--- config.mk ---
export PLATFORM = asap7
export DESIGN_NAME = audio_mixer_sat
export DESIGN_NICKNAME = d
export VERILOG_FILES = /design/src/rtl/audio_mixer_sat.sv
export SDC_FILE = /design/constraint.sdc
export NUM_CORES = 1
export LEC_CHECK = 0
export ABC_AREA = 1
export BUFFER_PORTS_ARGS = -buffer_cell BUFx4_ASAP7_75t_R
export CORE_MARGIN = 2.5
export CORE_UTILIZATION = 48
export CORNER = TC
export DETAILED_ROUTE_END_ITERATION = 10
export GPL_TIMING_DRIVEN = 0
export PLACE_DENSITY = 0.69
export SLEW_MARGIN = 0
export SYNTH_ARGS = -nofsm -noshare
export SYNTH_HDL_FRONTEND = slang
export SYNTH_SLANG_ARGS = --single-unit
--- constraint.sdc ---
# times in ps, capacitances in fF
create_clock -name mclk -period 1335 [get_ports mclk]
set_input_delay 200.25 -clock mclk [delete_from_list [all_inputs] [get_ports mclk]]
set_output_delay 200.25 -clock mclk [all_outputs]
set_load 0.5 [all_outputs]
--- src/rtl/audio_mixer_sat.sv ---
// audio_mixer_sat
//   Mixes NUM_CH signed audio channels once per I2S frame and writes the
//   saturated result into a master ring buffer. The falling edge of lrclk
//   starts a mix. On that tick the samples and gains are snapshotted. A single
//   shared multiplier then handles one channel per cycle. The sum is clamped
//   to the sample range and written one slot behind the player's read index.
//
// Ports
//   mclk        in   system audio clock, all state on its rising edge
//   rst         in   synchronous active-high reset
//   lrclk       in   I2S LR clock, asynchronous; its falling edge is the sample tick
//   ch_sample   in   NUM_CH x SAMPLE_BITS signed samples, channel 0 in the LSBs
//   ch_gain     in   NUM_CH x VOLUME_BITS unsigned gains, 128 = unity
//   play_index  in   player's current read index
//   clr_flags   in   clears clip/overrun on the next edge; a new set wins
//   wr_en       out  one-cycle master buffer write strobe
//   wr_addr     out  master buffer write address, held between writes
//   wr_data     out  saturated mix, held between writes
//   busy        out  high while a mix is in progress
//   clip        out  sticky: a mix saturated
//   overrun     out  sticky: a tick arrived while busy
module audio_mixer_sat #(
    parameter int NUM_CH      = 6,
    parameter int SAMPLE_BITS = 16,
    parameter int VOLUME_BITS = 8,
    parameter int BUF_LEN     = 256
) (
    input  logic                                  mclk,
    input  logic                                  rst,
    input  logic                                  lrclk,
    input  logic [NUM_CH-1:0][SAMPLE_BITS-1:0]    ch_sample,
    input  logic [NUM_CH-1:0][VOLUME_BITS-1:0]    ch_gain,
    input  logic [$clog2(BUF_LEN)-1:0]            play_index,
    input  logic                                  clr_flags,
    output logic                                  wr_en,
    output logic [$clog2(BUF_LEN)-1:0]            wr_addr,
    output logic [SAMPLE_BITS-1:0]                wr_data,
    output logic                                  busy,
    output logic                                  clip,
    output logic                                  overrun
);
    localparam int AW     = $clog2(BUF_LEN);
    localparam int CW     = (NUM_CH > 1) ? $clog2(NUM_CH) : 1;
    localparam int ACC_W  = SAMPLE_BITS + VOLUME_BITS + $clog2(NUM_CH);
    localparam int PROD_W = SAMPLE_BITS + VOLUME_BITS + 1;

    // Clamp bounds at accumulator width: 0..011..1 and its complement 1..100..0.
    localparam logic signed [ACC_W-1:0] SAT_MAX =
        {{(ACC_W-SAMPLE_BITS+1){1'b0}}, {(SAMPLE_BITS-1){1'b1}}};
    localparam logic signed [ACC_W-1:0] SAT_MIN = ~SAT_MAX;

    typedef enum logic [1:0] {IDLE, ACCUM, SAT, WRITE} state_t;

    state_t                             state_q, state_d;
    logic                               sync1_q, sync2_q, prev_q;
    logic                               tick;
    logic [NUM_CH-1:0][SAMPLE_BITS-1:0] smp_q, smp_d;
    logic [NUM_CH-1:0][VOLUME_BITS-1:0] gain_q, gain_d;
    logic signed [ACC_W-1:0]            acc_q, acc_d;
    logic [CW-1:0]                      cnt_q, cnt_d;
    logic                               wr_en_q, wr_en_d;
    logic [AW-1:0]                      addr_q, addr_d;
    logic [SAMPLE_BITS-1:0]             data_q, data_d;
    logic                               busy_q, busy_d;
    logic                               clip_q, clip_d;
    logic                               ovr_q, ovr_d;

    // Shared multiplier datapath for the channel selected by cnt_q. The gain
    // is zero-extended into a signed operand. The full-precision product is
    // then shifted arithmetically, so negative terms round toward -inf.
    logic signed [SAMPLE_BITS-1:0] cur_s;
    logic signed [VOLUME_BITS:0]   cur_g;
    logic signed [PROD_W-1:0]      prod;
    logic signed [PROD_W-1:0]      prod_sh;
    logic signed [ACC_W-1:0]       term;
    logic [SAMPLE_BITS-1:0]        sat_val;
    logic                          clip_hit;

    assign tick = prev_q & ~sync2_q;

    always_comb begin
        cur_s   = $signed(smp_q[cnt_q]);
        cur_g   = $signed({1'b0, gain_q[cnt_q]});
        prod    = cur_s * cur_g;
        prod_sh = prod >>> 7;
        term    = ACC_W'(prod_sh);
    end

    always_comb begin
        sat_val  = acc_q[SAMPLE_BITS-1:0];
        clip_hit = 1'b0;
        if (acc_q > SAT_MAX) begin
            sat_val  = SAT_MAX[SAMPLE_BITS-1:0];
            clip_hit = 1'b1;
        end else if (acc_q < SAT_MIN) begin
            sat_val  = SAT_MIN[SAMPLE_BITS-1:0];
            clip_hit = 1'b1;
        end
    end

    always_comb begin
        state_d = state_q;
        smp_d   = smp_q;
        gain_d  = gain_q;
        acc_d   = acc_q;
        cnt_d   = cnt_q;
        addr_d  = addr_q;
        data_d  = data_q;
        clip_d  = clip_q;
        ovr_d   = ovr_q;

        unique case (state_q)
            IDLE: begin
                if (tick) begin
                    smp_d   = ch_sample;
                    gain_d  = ch_gain;
                    addr_d  = (play_index == '0) ? AW'(BUF_LEN - 1) : play_index - AW'(1);
                    acc_d   = '0;
                    cnt_d   = '0;
                    state_d = ACCUM;
                end
            end
            ACCUM: begin
                acc_d = acc_q + term;
                cnt_d = cnt_q + CW'(1);
                if (cnt_q == CW'(NUM_CH - 1)) state_d = SAT;
            end
            SAT: begin
                data_d  = sat_val;
                state_d = WRITE;
            end
            WRITE: state_d = IDLE;
            default: state_d = IDLE;
        endcase

        // Sticky flags: clear first so a same-cycle set overrides it.
        if (clr_flags) begin
            clip_d = 1'b0;
            ovr_d  = 1'b0;
        end
        if (state_q == SAT && clip_hit) clip_d = 1'b1;
        if (tick && state_q != IDLE)    ovr_d  = 1'b1;

        // Strobe is registered so it lines up with the freshly written data.
        wr_en_d = (state_q == SAT);
        busy_d  = (state_d != IDLE);
    end

    always_ff @(posedge mclk) begin
        if (rst) begin
            state_q <= IDLE;
            sync1_q <= 1'b0;
            sync2_q <= 1'b0;
            prev_q  <= 1'b0;
            smp_q   <= '0;
            gain_q  <= '0;
            acc_q   <= '0;
            cnt_q   <= '0;
            wr_en_q <= 1'b0;
            addr_q  <= '0;
            data_q  <= '0;
            busy_q  <= 1'b0;
            clip_q  <= 1'b0;
            ovr_q   <= 1'b0;
        end else begin
            sync1_q <= lrclk;
            sync2_q <= sync1_q;
            prev_q  <= sync2_q;
            state_q <= state_d;
            smp_q   <= smp_d;
            gain_q  <= gain_d;
            acc_q   <= acc_d;
            cnt_q   <= cnt_d;
            wr_en_q <= wr_en_d;
            addr_q  <= addr_d;
            data_q  <= data_d;
            busy_q  <= busy_d;
            clip_q  <= clip_d;
            ovr_q   <= ovr_d;
        end
    end

    assign wr_en   = wr_en_q;
    assign wr_addr = addr_q;
    assign wr_data = data_q;
    assign busy    = busy_q;
    assign clip    = clip_q;
    assign overrun = ovr_q;

endmodule

# Yosys cells after proc, flatten, opt, wreduce, memory -nomap -nowiden
# Index checks and enable logic that the tools add are counted.
dict set report totals {
  regBits 207
  latch_bits 0
  ramBits 0
  mem_bits_ro 0
  input_bits 156
  out_inout_bits 28
  mem_count 0
}
dict set report classes {
  add_sub_neg 3
  multipliers 1
  div 0
  n_lt_le_gt_ge 3
  eq_ne 5
  shift 0
  mux 19
  bitwise 2
  reduce_logical 11
}
# cell n
set ops {}
lappend ops {{$pmux 27 s2} 1}
lappend ops {{$bmux 16 s3} 1}
lappend ops {{$mux 16} 3}
lappend ops {{$add 27x18->27} 1}
lappend ops {{$gt 27x16->1 const B} 1}
lappend ops {{$lt 27x16->1 const B} 1}
lappend ops {{$mux 27} 1}
lappend ops {{$mul 16x9->25} 1}
lappend ops {{$bmux 8 s3} 1}
lappend ops {{$mux 8} 2}
lappend ops {{$reduce_bool 2->1} 5}
lappend ops {{$logic_not 8->1} 1}
lappend ops {{$pmux 2 s4} 1}
lappend ops {{$sub 8x1->8 const B} 1}
lappend ops {{$pmux 3 s2} 1}
lappend ops {{$mux 1} 5}
lappend ops {{$eq 2x2->1 const B} 2}
lappend ops {{$lt 3x4->1 const B} 1}
lappend ops {{$mux 2} 2}
lappend ops {{$reduce_and 2->1} 2}
lappend ops {{$add 3x1->3 const B} 1}
lappend ops {{$eq 3x3->1 const B} 1}
lappend ops {{$mux 3} 1}
lappend ops {{$eq 2x1->1 const B} 1}
lappend ops {{other kinds (5)} 6}

# Longest topological paths before layout
# Gate-level depths: netlist of run 1.
dict set report logic_depth {
  ltp_word 5
  depth_mapped 39
}

# Worst setup path before layout of run 1
# Ideal clock, no wire load.
dict set report synth_timing {
  path_kind {reg2reg}
  startpoint {reg cnt_q[0]}
  endpoint {reg acc_q[17]}
  arrival_ps 1001.7
  slack_ps 315.0
  stages_incl_launch_ff 34
  cell_sequence {DFFHQNx1 BUFx12f BUFx6f BUFx2 BUFx2 AO21x1 AOI21x1 AO221x1 AO32x1 BUFx2 NAND2x1 FAx1 FAx1 INVx1 FAx1 INVx1 FAx1 XOR2x2 INVx1 OR3x1 OAI21x1 XOR2x2 FAx1 INVx1 FAx1 OAI21x1 AOI21x1 OAI21x1 AOI21x1 NOR3x1 NOR2x1 XOR2x2 NOR2x1 OA21x2}
}
dict set report synth_via {
  elab_chain_len 5
  word_cells_on_any_way 7
  cone_classes {add/sub: 1; mul: 1; mux: 5}
}
# item line
set synth_lines {}
lappend synth_lines {{start: declaration} 60} ;# logic [CW-1:0] cnt_q, cnt_d;
lappend synth_lines {{start signal: assignment} 173} ;# cnt_q <= cnt_d;
lappend synth_lines {{$bmux 16 s3 / $bmux 8 s3 (equally long branches)} {82, 83}}
lappend synth_lines {{$mux 16 (implied by the code) / $mux 8 (equally long branches)} {82, 83}}
lappend synth_lines {{$mul 16x9->25 (*)} 84} ;# prod = cur_s * cur_g;
lappend synth_lines {{$add 27x18->27 (*)} 124} ;# acc_d = acc_q + term;
lappend synth_lines {{$pmux 27 s2 (*)} 112} ;# unique case (state_q)
lappend synth_lines {{end signal: assignment} 157} ;# acc_q <= '0;
lappend synth_lines {{end signal: assignment} 172} ;# acc_q <= acc_d;
lappend synth_lines {{end: declaration} 59} ;# logic signed [ACC_W-1:0] acc_q, acc_d;
# Every way passes the cells marked *; elsewhere a longest branch is shown, timed or not. The select of a mux whose other input is x is not followed.
# A chain may end at the register's enable or synchronous reset.

# Worst setup path after layout of run 1
dict set report layout_timing {
  startpoint {reg cnt_q[0]}
  endpoint {reg acc_q[23]}
}
# The elaborated chain is that of the path after synthesis.

==> results of run 1 <==
-- logic make-up (layout without fill, tap and decap cells) --
kind of cell | Yosys count | after routing | synth area share, %
AND/OR/NAND/NOR | 722 | 722 | 25.9
AO/OA/AOI/OAI | 648 | 648 | 28.2
buffers and inverters | 477 | 683 | 10.3
flip-flops | 207 | 207 | 23.6
adder cells (fa/ha/maj) | 93 | 93 | 7.31
XOR/XNOR | 75 | 75 | 4.70
-- metrics by stage --
stage               hold WS (ps)  cells  setup WS, ps  utilization, %  cell area (um2)
finish                      50.0   2596           184            54.7              285
global route                51.1   2596           137            54.7              285
CTS                         51.6   2596           189            54.7              285
detailed placement          50.2   2573           204            53.5              279
global placement            49.2   2573           206            53.5              279
floorplan                   48.9   2222           315               -              256
-- cell usage after synthesis (3+ instances only) --
cell type and number:
INVx1 353, NAND2x1 313, DFFHQNx1 207, NOR2x1 197
AOI21x1 174, OAI21x1 129, AND2x2 122, OA211x2 110
AO21x1 99, OA21x2 97, BUFx2 93, FAx1 89
XOR2x2 66, AND3x1 28, AO32x1 18, NAND3x1 15
NAND2x2 13, AO221x1 11, NOR2x2 10, XNOR2x2 9
NOR3x1 8, INVx2 7, BUFx12f 6, BUFx6f 6
OR3x1 6, BUFx3 5, MAJx2 4, OR2x2 4
AO22x1 3
-- where the power goes --
part / switching [uW] / total [uW] / leakage [uW] / internal, uW
clock: 70.4 / 155 / 0.00869 / 85.0
combinational: 43.1 / 80.2 / 0.240 / 36.9
sequential: 3.75 / 195 / 0.0456 / 191
-- state kept, by name, indices dropped and copies added, names as in the netlist --
register and count:
smp_q 96, gain_q 48, acc_q 27, wr_data 16, wr_addr 8, cnt_q 3
state_q 2, busy 1, clip 1, overrun 1, prev_q 1, sync1_q 1
sync2_q 1, wr_en 1
-- cells in the final DEF (no fill, tap or decap), types with 4 or more instances in the layout --
cell | synthesis | layout
INVx1 | 353 | 353
NAND2x1 | 313 | 313
DFFHQNx1 | 207 | 207
NOR2x1 | 197 | 197
BUFx4 | 0 | 183
AOI21x1 | 174 | 174
OAI21x1 | 129 | 129
AND2x2 | 122 | 122
OA211x2 | 110 | 110
AO21x1 | 99 | 99
OA21x2 | 97 | 97
BUFx2 | 93 | 94
FAx1 | 89 | 89
XOR2x2 | 66 | 66
AND3x1 | 28 | 28
AO32x1 | 18 | 18
NAND3x1 | 15 | 15
NAND2x2 | 13 | 13
AO221x1 | 11 | 11
BUFx16f | 0 | 11
NOR2x2 | 10 | 10
XNOR2x2 | 9 | 9
NOR3x1 | 8 | 8
INVx2 | 7 | 7
BUFx6f | 6 | 6
BUFx12f | 6 | 6
OR3x1 | 6 | 6
BUFx3 | 5 | 5
MAJx2 | 4 | 4
OR2x2 | 4 | 4
-- worst max path at each step --
stage | from | end
after floorplan | cnt_q[0] | acc_q[17]
after global placement | cnt_q[0] | acc_q[17]
after detailed placement | cnt_q[0] | acc_q[23]
after CTS | cnt_q[0] | acc_q[23]
after global routing | cnt_q[0] | acc_q[17]
final | cnt_q[0] | acc_q[23]
-- final cells by class --
type	instances	area, um2	area share, %
clock inverter	3	0.773	0.271
clock buffer	20	5.29	1.86
multi-input combinational	1538	169	59.3
sequential	207	60.4	21.2
inverter	365	16.3	5.72
tap	168	4.90	1.72
buffer	112	9.90	3.47
timing repair buffer	183	18.7	6.55
-- routing by layer --
layer,routed length [um],track usage (%),up-vias
M5,217,1.98,6
M4,713,3.18,153
M7,0,0,-
M6,3,0,0
M1,-,-,7315
M3,3150,20.2,981
M2,2250,20.6,10500
==> impl_metrics.csv, run 1 <==
group,metric,value,unit
outcome,status,"finished, final reports clean",
floorplanning,design.core.area,522,um2
clock_tree,clock_latency,89,ps
power_and_ir_drop,p_leak,0.294,uW
job,max-cap-violations,0,
routing,vias,19000,
synthesis,synth_seq_cells,207,
floorplanning,die_width,28.1,um
routing,finalWirelength,6330,um
floorplanning,io_pins,184,
routing,ant_nets,0,
sta,finalClockSkew,10.5,ps
critical_path,required,1401,ps
clock_tree,cts_tree,"done",
power_and_ir_drop,power,431,uW
floorplanning,dieArea,788,um2
min_path,min_to,"sync2_q",
grt,grt_pass1_wl,9740,um
floorplanning,rows,84,
synthesis,postSynthCellCount,2222,
grt,grtUsageTotal,9.52,%
grt,grt_pass1_vias,18100,
clock_tree,htreeDepth,1,
clock_tree,cts-resized-gates,0,
placed_design,gp_congestion,0.600,
critical_path,worstRegToRegCells,35,
synthesis,yosys.area.top_type,"DFFHQNx1",
grt,grt_max_degree,25,
clock_tree,cts-root-buf,"BUFx8",
synthesis,synth_top_area_share,23.6,%
finish,finalNetCount,2666,
critical_path,crit_fanout,10,
synthesis,synth.area.top_cells,"DFFHQNx1 (24%), NAND2x1 (11%), AOI21x1 (7.9%)",
routing,vias_per_cell,7.30,
critical_path,worst_path_max_delay_cell,"FAx1",
critical_path,rr_startpoint,"cnt_q[0]",
finish,fillers,2879,
finish,antenna_cells,0,
synthesis,synth_ff_type,"DFFHQNx1",
critical_path,end_kind,"flip-flop",
clock_tree,cts_hold_buf,0,
floorplanning,initial_utilization,49.0,%
critical_path,cpMostUsedCell,"AOI21x1",
critical_path,crit_type,"reg -> reg",
power_and_ir_drop,power_density,1510,nW/um2
sta,slew_headroom,60.8,%
critical_path,cp_top_family,"compound AO/OA/AOI/OAI gates",
floorplanning,die_h,28.1,um
critical_path,worst-path-buf-inv,9,
sta,setup_viol_count_final,0,
synthesis,yosysSeqAreaShare,23.6,%
synthesis,synth_area,256,um2
placed_design,port-buffer-count,183,
sta,max_freq,869,MHz
synthesis,ys_warn_count,1,
sta,setup_tns,0,ps
min_path,worstHoldStart,"sync1_q",
synthesis,async_reset_ff_share,0,%
critical_path,cpPeakStageDelay,71,ps
sta,rsz0062_at_grt,"no",
sta,period_needed,1151,ps
routing,wl_per_cell,2.44,um
routing,post-route-drc-count,0,
synthesis,postSynthAreaPerCell,0.115,um2
power_and_ir_drop,vdd_drop_max,0.920,mV
clock_tree,cts_setup_buffers,0,
critical_path,crit_cells,35,
finish,area_growth,11.6,%
critical_path,start_kind,"flip-flop",
critical_path,arrival,1217,ps
routing,dr.pass1.iters,6,
placed_design,dp_hpwl,5350,um
clock_tree,cts.sinks,207,
finish,layout-drive-gt1-share,31.5,%
sta,worst_pin_slew,125,ps
min_path,holdPathStages,1,
sta,hold_viol_final,0,
sta,finalMaxSlewViolations,0,
grt,grt-ovfl-total,0,
clock_tree,clkSlewWorstSetupHoldPaths,18,ps
critical_path,r2r_slack,184,ps
sta,final.period_utilization,86.2,%
synthesis,syn_nets,2467,
synthesis,ys_types,43,
routing,drt_iter0_drc,370,
min_path,holdCritPathClass,"reg -> reg",
clock_tree,cts.path.max_buffers,3,
clock_tree,numCtsBuffers,14,
critical_path,r2r-end,"acc_q[23]",
Power figures use the tool's default switching activity.
==> run 2, diff against run 1 <==
--- a/config.mk
+++ b/config.mk
@@ -5,7 +5,6 @@
 export SDC_FILE = /design/constraint.sdc
 export NUM_CORES = 1
 export LEC_CHECK = 0
-export ABC_AREA = 1
 export BUFFER_PORTS_ARGS = -buffer_cell BUFx4_ASAP7_75t_R
 export CORE_MARGIN = 2.5
 export CORE_UTILIZATION = 48
@@ -13,6 +12,7 @@
 export DETAILED_ROUTE_END_ITERATION = 10
 export GPL_TIMING_DRIVEN = 0
 export PLACE_DENSITY = 0.69
+export RECOVER_POWER = 100
 export SLEW_MARGIN = 0
 export SYNTH_ARGS = -nofsm -noshare
 export SYNTH_HDL_FRONTEND = slang
==> impl_metrics.csv, run 2 <==
group,metric,value,unit
sta,rsz0062_at_grt,"no",
clock_tree,clock_latency,85,ps
synthesis,syn_nets,2251,
finish,reg.largest.list,"smp_q x96, gain_q x48, acc_q x27",
finish,top_register,"smp_q",
sta,period_needed,1272,ps
finish,multiInputGateArea,157,um2
synthesis,synth_top_area_share,25.1,%
sta,worst_pin_slew,137,ps
routing,drt_iter0_drc,489,
critical_path,cpMostUsedCell,"FAx1",
synthesis,ys_warn_count,1,
critical_path,arrival,1351,ps
synthesis,ys_types,45,
grt,grt_pass1_vias,16800,
finish,seq_area,60.4,um2
floorplanning,initial_utilization,48.6,%
synthesis,synth_seq_cells,207,
floorplanning,dieArea,749,um2
outcome,status,"finished, final reports clean",
sta,setup_slack,63.3,ps
power_and_ir_drop,pwr-share-clk,33.5,%
grt,grt-ovfl-total,0,
synthesis,synth_most_common_cell,"INVx1",
power_and_ir_drop,power_density,1560,nW/um2
routing,wl_m3,2910,um
critical_path,start_kind,"flip-flop",
floorplanning,design.core.area,494,um2
critical_path,cpPeakStageDelay,82,ps
placed_design,dp_slack,75.8,ps
floorplanning,rows,82,
power_and_ir_drop,p_sw,110,uW
routing,dr.pass1.iters,4,
clock_tree,cts-root-buf,"BUFx8",
grt,grt_pass1_wl,9110,um
routing,wl_per_cell,2.52,um
critical_path,r2r_slack,63,ps
clock_tree,cts.sinks,207,
clock_tree,htreeDepth,1,
finish,final_cell_mix,"INVx1 (265), NAND2x1 (227), OA211x2 (222), DFFHQNx1 (207), BUFx4 (183)",
critical_path,required,1415,ps
power_and_ir_drop,p_leak,0.291,uW
power_and_ir_drop,vdd_drop_max,1.06,mV
power_and_ir_drop,internal_power,307,uW
sta,setup_viol_count_final,0,
floorplanning,die_width,27.4,um
power_and_ir_drop,p_seq_share,47.5,%
sta,slew_headroom,57.2,%
floorplanning,die_h,27.4,um
grt,grtUsageTotal,9.31,%
sta,setup_tns,0,ps
clock_tree,clkSlewWorstSetupHoldPaths,18,ps
synthesis,postSynthCellCount,2006,
finish,area_growth,11.8,%
synthesis,postSynthAreaPerCell,0.120,um2
synthesis,synth.area.top_cells,"DFFHQNx1 (25%), OA211x2 (11%), NAND2x1 (8.3%)",
power_and_ir_drop,p_comb_share,19.0,%
sta,finalMaxSlewViolations,0,
synthesis,yosys-top-cells-count,"INVx1 (265), NAND2x1 (227), OA211x2 (222), DFFHQNx1 (207), AND2x2 (131)",
placed_design,port-buffer-count,183,
floorplanning,io_pins,184,
sta,final.period_utilization,95.3,%
finish,antenna_cells,0,
clock_tree,cts.path.max_buffers,3,
sta,hold_slack,45.8,ps
finish,layout.cells.most_common,"INVx1",
placed_design,gp_congestion,0.583,
grt,grt_max_degree,24,
routing,vias,18000,
min_path,holdCritPathClass,"reg -> reg",
power_and_ir_drop,swShare,26.3,%
critical_path,end_kind,"flip-flop",
synthesis,yosys.area.top_type,"DFFHQNx1",
power_and_ir_drop,power,417,uW
routing,post-route-drc-count,0,
routing,ant_nets,0,
finish,layout-drive-gt1-share,45.5,%
routing,vias_per_cell,7.59,
routing,finalWirelength,5990,um
job,max-cap-violations,0,
finish,largest_reg_flops,96,
critical_path,crit_type,"reg -> reg",
sta,finalClockSkew,8.60,ps
routing,wl_m2,2130,um
placed_design,dp_hpwl,4940,um
critical_path,crit_fanout,10,
routing,wl_m4,711,um
synthesis,synth_area,240,um2
clock_tree,cts_setup_buffers,0,
sta,max_freq,786,MHz
clock_tree,numCtsBuffers,13,
synthesis,yosysSeqAreaShare,25.1,%
critical_path,worst_path_max_delay_cell,"FAx1",
clock_tree,cts-resized-gates,0,
finish,fillers,2672,
finish,finalNetCount,2449,
synthesis,synth_ff_type,"DFFHQNx1",
clock_tree,cts_hold_buf,0,
sta,hold_viol_final,0,
clock_tree,cts_tree,"done",
synthesis,async_reset_ff_share,0,%
-- run 2: cell types whose count changed after synthesis, moves of 86 or more --
cell and delta:
OAI21x1 -109, NOR2x1 -137, OA211x2 +112, INVx1 -88, NAND2x1 -86, OR2x2 +112, AOI21x1 -162
-- run 2: worst max-delay path: cells and delay by family, from the launching register on --
family	cells	cell delay, ps
AOI/OAI and AO/OA	9	296
adders and majority gates	4	246
and+or+nand+nor	10	309
xor gates and xnor gates	1	63
buffers and inverters	9	279
DFF	1	55
-- run 2: worst paths after layout --
path,startpoint,to,cells past startpoint
worst max-delay path,cnt_q[1],acc_q[26],33
worst min-delay path,sync1_q,sync2_q,1
worst max register to register,cnt_q[1],acc_q[26],33
worst min register to register,sync1_q,sync2_q,1
-- run 2: metal layers --
metal | track usage [%] | up-vias | share of wire, %
M6 | 0 | 0 | 0
M4 | 3.75 | 169 | 12
M1 | - | 6891 | -
M3 | 19.1 | 1107 | 49
M7 | 0 | - | 0
M2 | 19.8 | 9856 | 35
M5 | 2.43 | 2 | 4.1
-- run 2: power by group through the flow --
stage	Sequential [uW]	Clock [uW]	Combinational (uW)
after floorplan	204	0	56.6
final	198	140	79.2
after CTS	199	141	79.3
after detailed placement	205	0	79.0
after global routing	198	146	82.7
after global placement	205	0	78.5
-- run 2: kinds of logic (layout without fill, tap and decap cells) --
| family | after synthesis | in the layout | share of synthesized area [%] |
|---|---|---|---|
| AOI/OAI and AO/OA | 478 | 478 | 23.1 |
| xor gates and xnor gates | 101 | 101 | 6.77 |
| adders and majority gates | 124 | 124 | 9.48 |
| buffers and inverters | 402 | 607 | 9.29 |
| DFF | 207 | 207 | 25.1 |
| and+or+nand+nor | 694 | 694 | 26.2 |
-- run 2: metrics by stage --
step | area [um2] | util (%) | std cells
global route | 268 | 54.3 | 2375
CTS | 268 | 54.4 | 2375
global placement | 264 | 53.4 | 2353
floorplan | 240 | - | 2006
finish | 268 | 54.3 | 2375
detailed placement | 264 | 53.4 | 2353
-- run 2: layout make-up --
type / instances / area share, %
clock buffers: 19 / 1.72
plain buffers: 136 / 3.92
well taps: 164 / 1.78
repair buffers: 183 / 6.96
multi-input cells: 1397 / 58.7
flip-flops and latches: 207 / 22.5
inverters: 266 / 4.34
clock inverters: 3 / 0.120
==> run 3, diff against run 2 <==
--- a/config.mk
+++ b/config.mk
@@ -11,7 +11,7 @@
 export CORNER = TC
 export DETAILED_ROUTE_END_ITERATION = 10
 export GPL_TIMING_DRIVEN = 0
-export PLACE_DENSITY = 0.69
+export PLACE_DENSITY = 0.67
 export RECOVER_POWER = 100
 export SLEW_MARGIN = 0
 export SYNTH_ARGS = -nofsm -noshare
==> impl_metrics.csv, run 3 (synthesis results as in run 2) <==
group,metric,value,unit
grt,grtUsageTotal,9.43,%
finish,largest_reg_flops,96,
routing,post-route-drc-count,0,
critical_path,crit_type,"reg -> reg",
clock_tree,clock_latency,84,ps
floorplanning,die_width,27.4,um
grt,grt-ovfl-total,0,
routing,wl_per_cell,2.57,um
critical_path,cpPeakStageDelay,81,ps
power_and_ir_drop,p_sw,115,uW
min_path,holdPathStages,1,
floorplanning,design.core.area,494,um2
routing,finalWirelength,6100,um
finish,reg.largest.list,"smp_q x96, gain_q x48, acc_q x27",
grt,grt_max_degree,25,
sta,finalClockSkew,7.51,ps
placed_design,port-buffer-count,183,
clock_tree,cts-resized-gates,0,
sta,finalMaxSlewViolations,0,
routing,vias_per_cell,7.68,
sta,hold_viol_final,0,
clock_tree,cts_tree,"done",
critical_path,cp_top_family,"simple AND/OR/NAND/NOR gates",
placed_design,dp_slack,75.2,ps
sta,setup_viol_count_final,0,
grt,grt_pass1_wl,9190,um
finish,finalNetCount,2450,
finish,layout.cells.most_common,"INVx1",
critical_path,arrival,1358,ps
sta,slew_headroom,56.3,%
power_and_ir_drop,power_density,1590,nW/um2
floorplanning,rows,82,
sta,final.period_utilization,95.8,%
finish,antenna_cells,0,
sta,max_freq,782,MHz
clock_tree,cts_setup_buffers,0,
finish,layout-drive-gt1-share,45.6,%
finish,seq_area,60.4,um2
critical_path,required,1414,ps
critical_path,end_kind,"flip-flop",
power_and_ir_drop,pwr-share-clk,34.9,%
grt,grt_pass1_vias,16600,
sta,worst_pin_slew,140,ps
sta,rsz0062_at_grt,"no",
clock_tree,numCtsBuffers,14,
finish,fillers,2668,
floorplanning,io_pins,184,
clock_tree,cts.path.max_buffers,3,
floorplanning,die_h,27.4,um
power_and_ir_drop,vdd_drop_max,0.977,mV
power_and_ir_drop,p_comb_share,18.7,%
power_and_ir_drop,p_leak,0.291,uW
floorplanning,dieArea,749,um2
critical_path,cpMostUsedCell,"FAx1",
finish,multiInputGateArea,157,um2
placed_design,gp_congestion,0.585,
clock_tree,htreeDepth,1,
job,max-cap-violations,0,
critical_path,worst-path-buf-inv,9,
critical_path,worst_path_max_delay_cell,"FAx1",
routing,ant_nets,0,
sta,setup_slack,56.1,ps
clock_tree,clkSlewWorstSetupHoldPaths,22,ps
power_and_ir_drop,internal_power,312,uW
critical_path,crit_cells,33,
min_path,holdCritPathClass,"reg -> reg",
clock_tree,cts_hold_buf,0,
sta,setup_tns,0,ps
clock_tree,cts.sinks,207,
critical_path,crit_fanout,10,
finish,fin_cells,2376,
critical_path,start_kind,"flip-flop",
power_and_ir_drop,swShare,26.9,%
placed_design,dp_hpwl,4980,um
finish,final_cell_mix,"INVx1 (265), NAND2x1 (227), OA211x2 (222), DFFHQNx1 (207), BUFx4 (183)",
routing,drt_iter0_drc,469,
routing,vias,18200,
power_and_ir_drop,p_seq_share,46.4,%
sta,hold_slack,44.8,ps
floorplanning,initial_utilization,48.6,%
critical_path,worstRegToRegCells,33,
outcome,status,"finished, final reports clean",
clock_tree,cts-root-buf,"BUFx8",
placed_design,placedCellCount,2353,
routing,dr.pass1.iters,4,
finish,area_growth,12.1,%
sta,period_needed,1279,ps
finish,top_register,"smp_q",
run 3: area by class of cell:
class,count,area share (%)
clock buffers,19,1.78
flip-flops and latches,207,22.4
well taps,164,1.78
repair buffers,183,6.94
clock inverters,4,0.347
inverters,266,4.33
plain buffers,136,3.91
multi-input cells,1397,58.5
run 3: metrics by stage:
step	instance area, um2	total power (uW)	utilization [%]
3_5_place_dp	264	284	53.4
6_report	269	427	54.5
5_1_grt	269	436	54.5
3_3_place_gp	264	283	53.4
2_1_floorplan	240	261	-
4_1_cts	269	428	54.5
run 3: path summary, 6_finish.rpt:
kind | end | slack [ps] | startpoint
worst min-delay path | sync2_q | 45 | sync1_q
worst max register to register | acc_q[26] | 56 | cnt_q[1]
worst min register to register | sync2_q | 45 | sync1_q
worst max-delay path | acc_q[26] | 56 | cnt_q[1]
run 3: power by group through the flow:
| stage | Combinational [uW] | Clock (uW) | Sequential (uW) |
|---|---|---|---|
| floorplan | 56.6 | 0 | 204 |
| global placement | 78.8 | 0 | 205 |
| detailed placement | 79.3 | 0 | 205 |
| CTS | 79.6 | 150 | 199 |
| global route | 83.0 | 155 | 198 |
| finish | 79.7 | 149 | 198 |
run 3: worst reg2reg max path: cells and delay by family, from the launching register on:
kind / cells / stage delay (ps)
AO/OA/AOI/OAI: 9 / 297
AND/OR/NAND/NOR: 10 / 317
adder cells (fa/ha/maj): 4 / 249
flip-flops: 1 / 56
XOR/XNOR: 1 / 63
buffers and inverters: 9 / 290
run 3: layer usage:
metal,up-vias,track usage [%],wire [um]
M1,6891,-,-
M2,10100,20.7,2250
M3,1037,19.3,2960
M4,167,3.33,665
M5,2,2.34,231
M6,0,0,0
M7,-,0,0
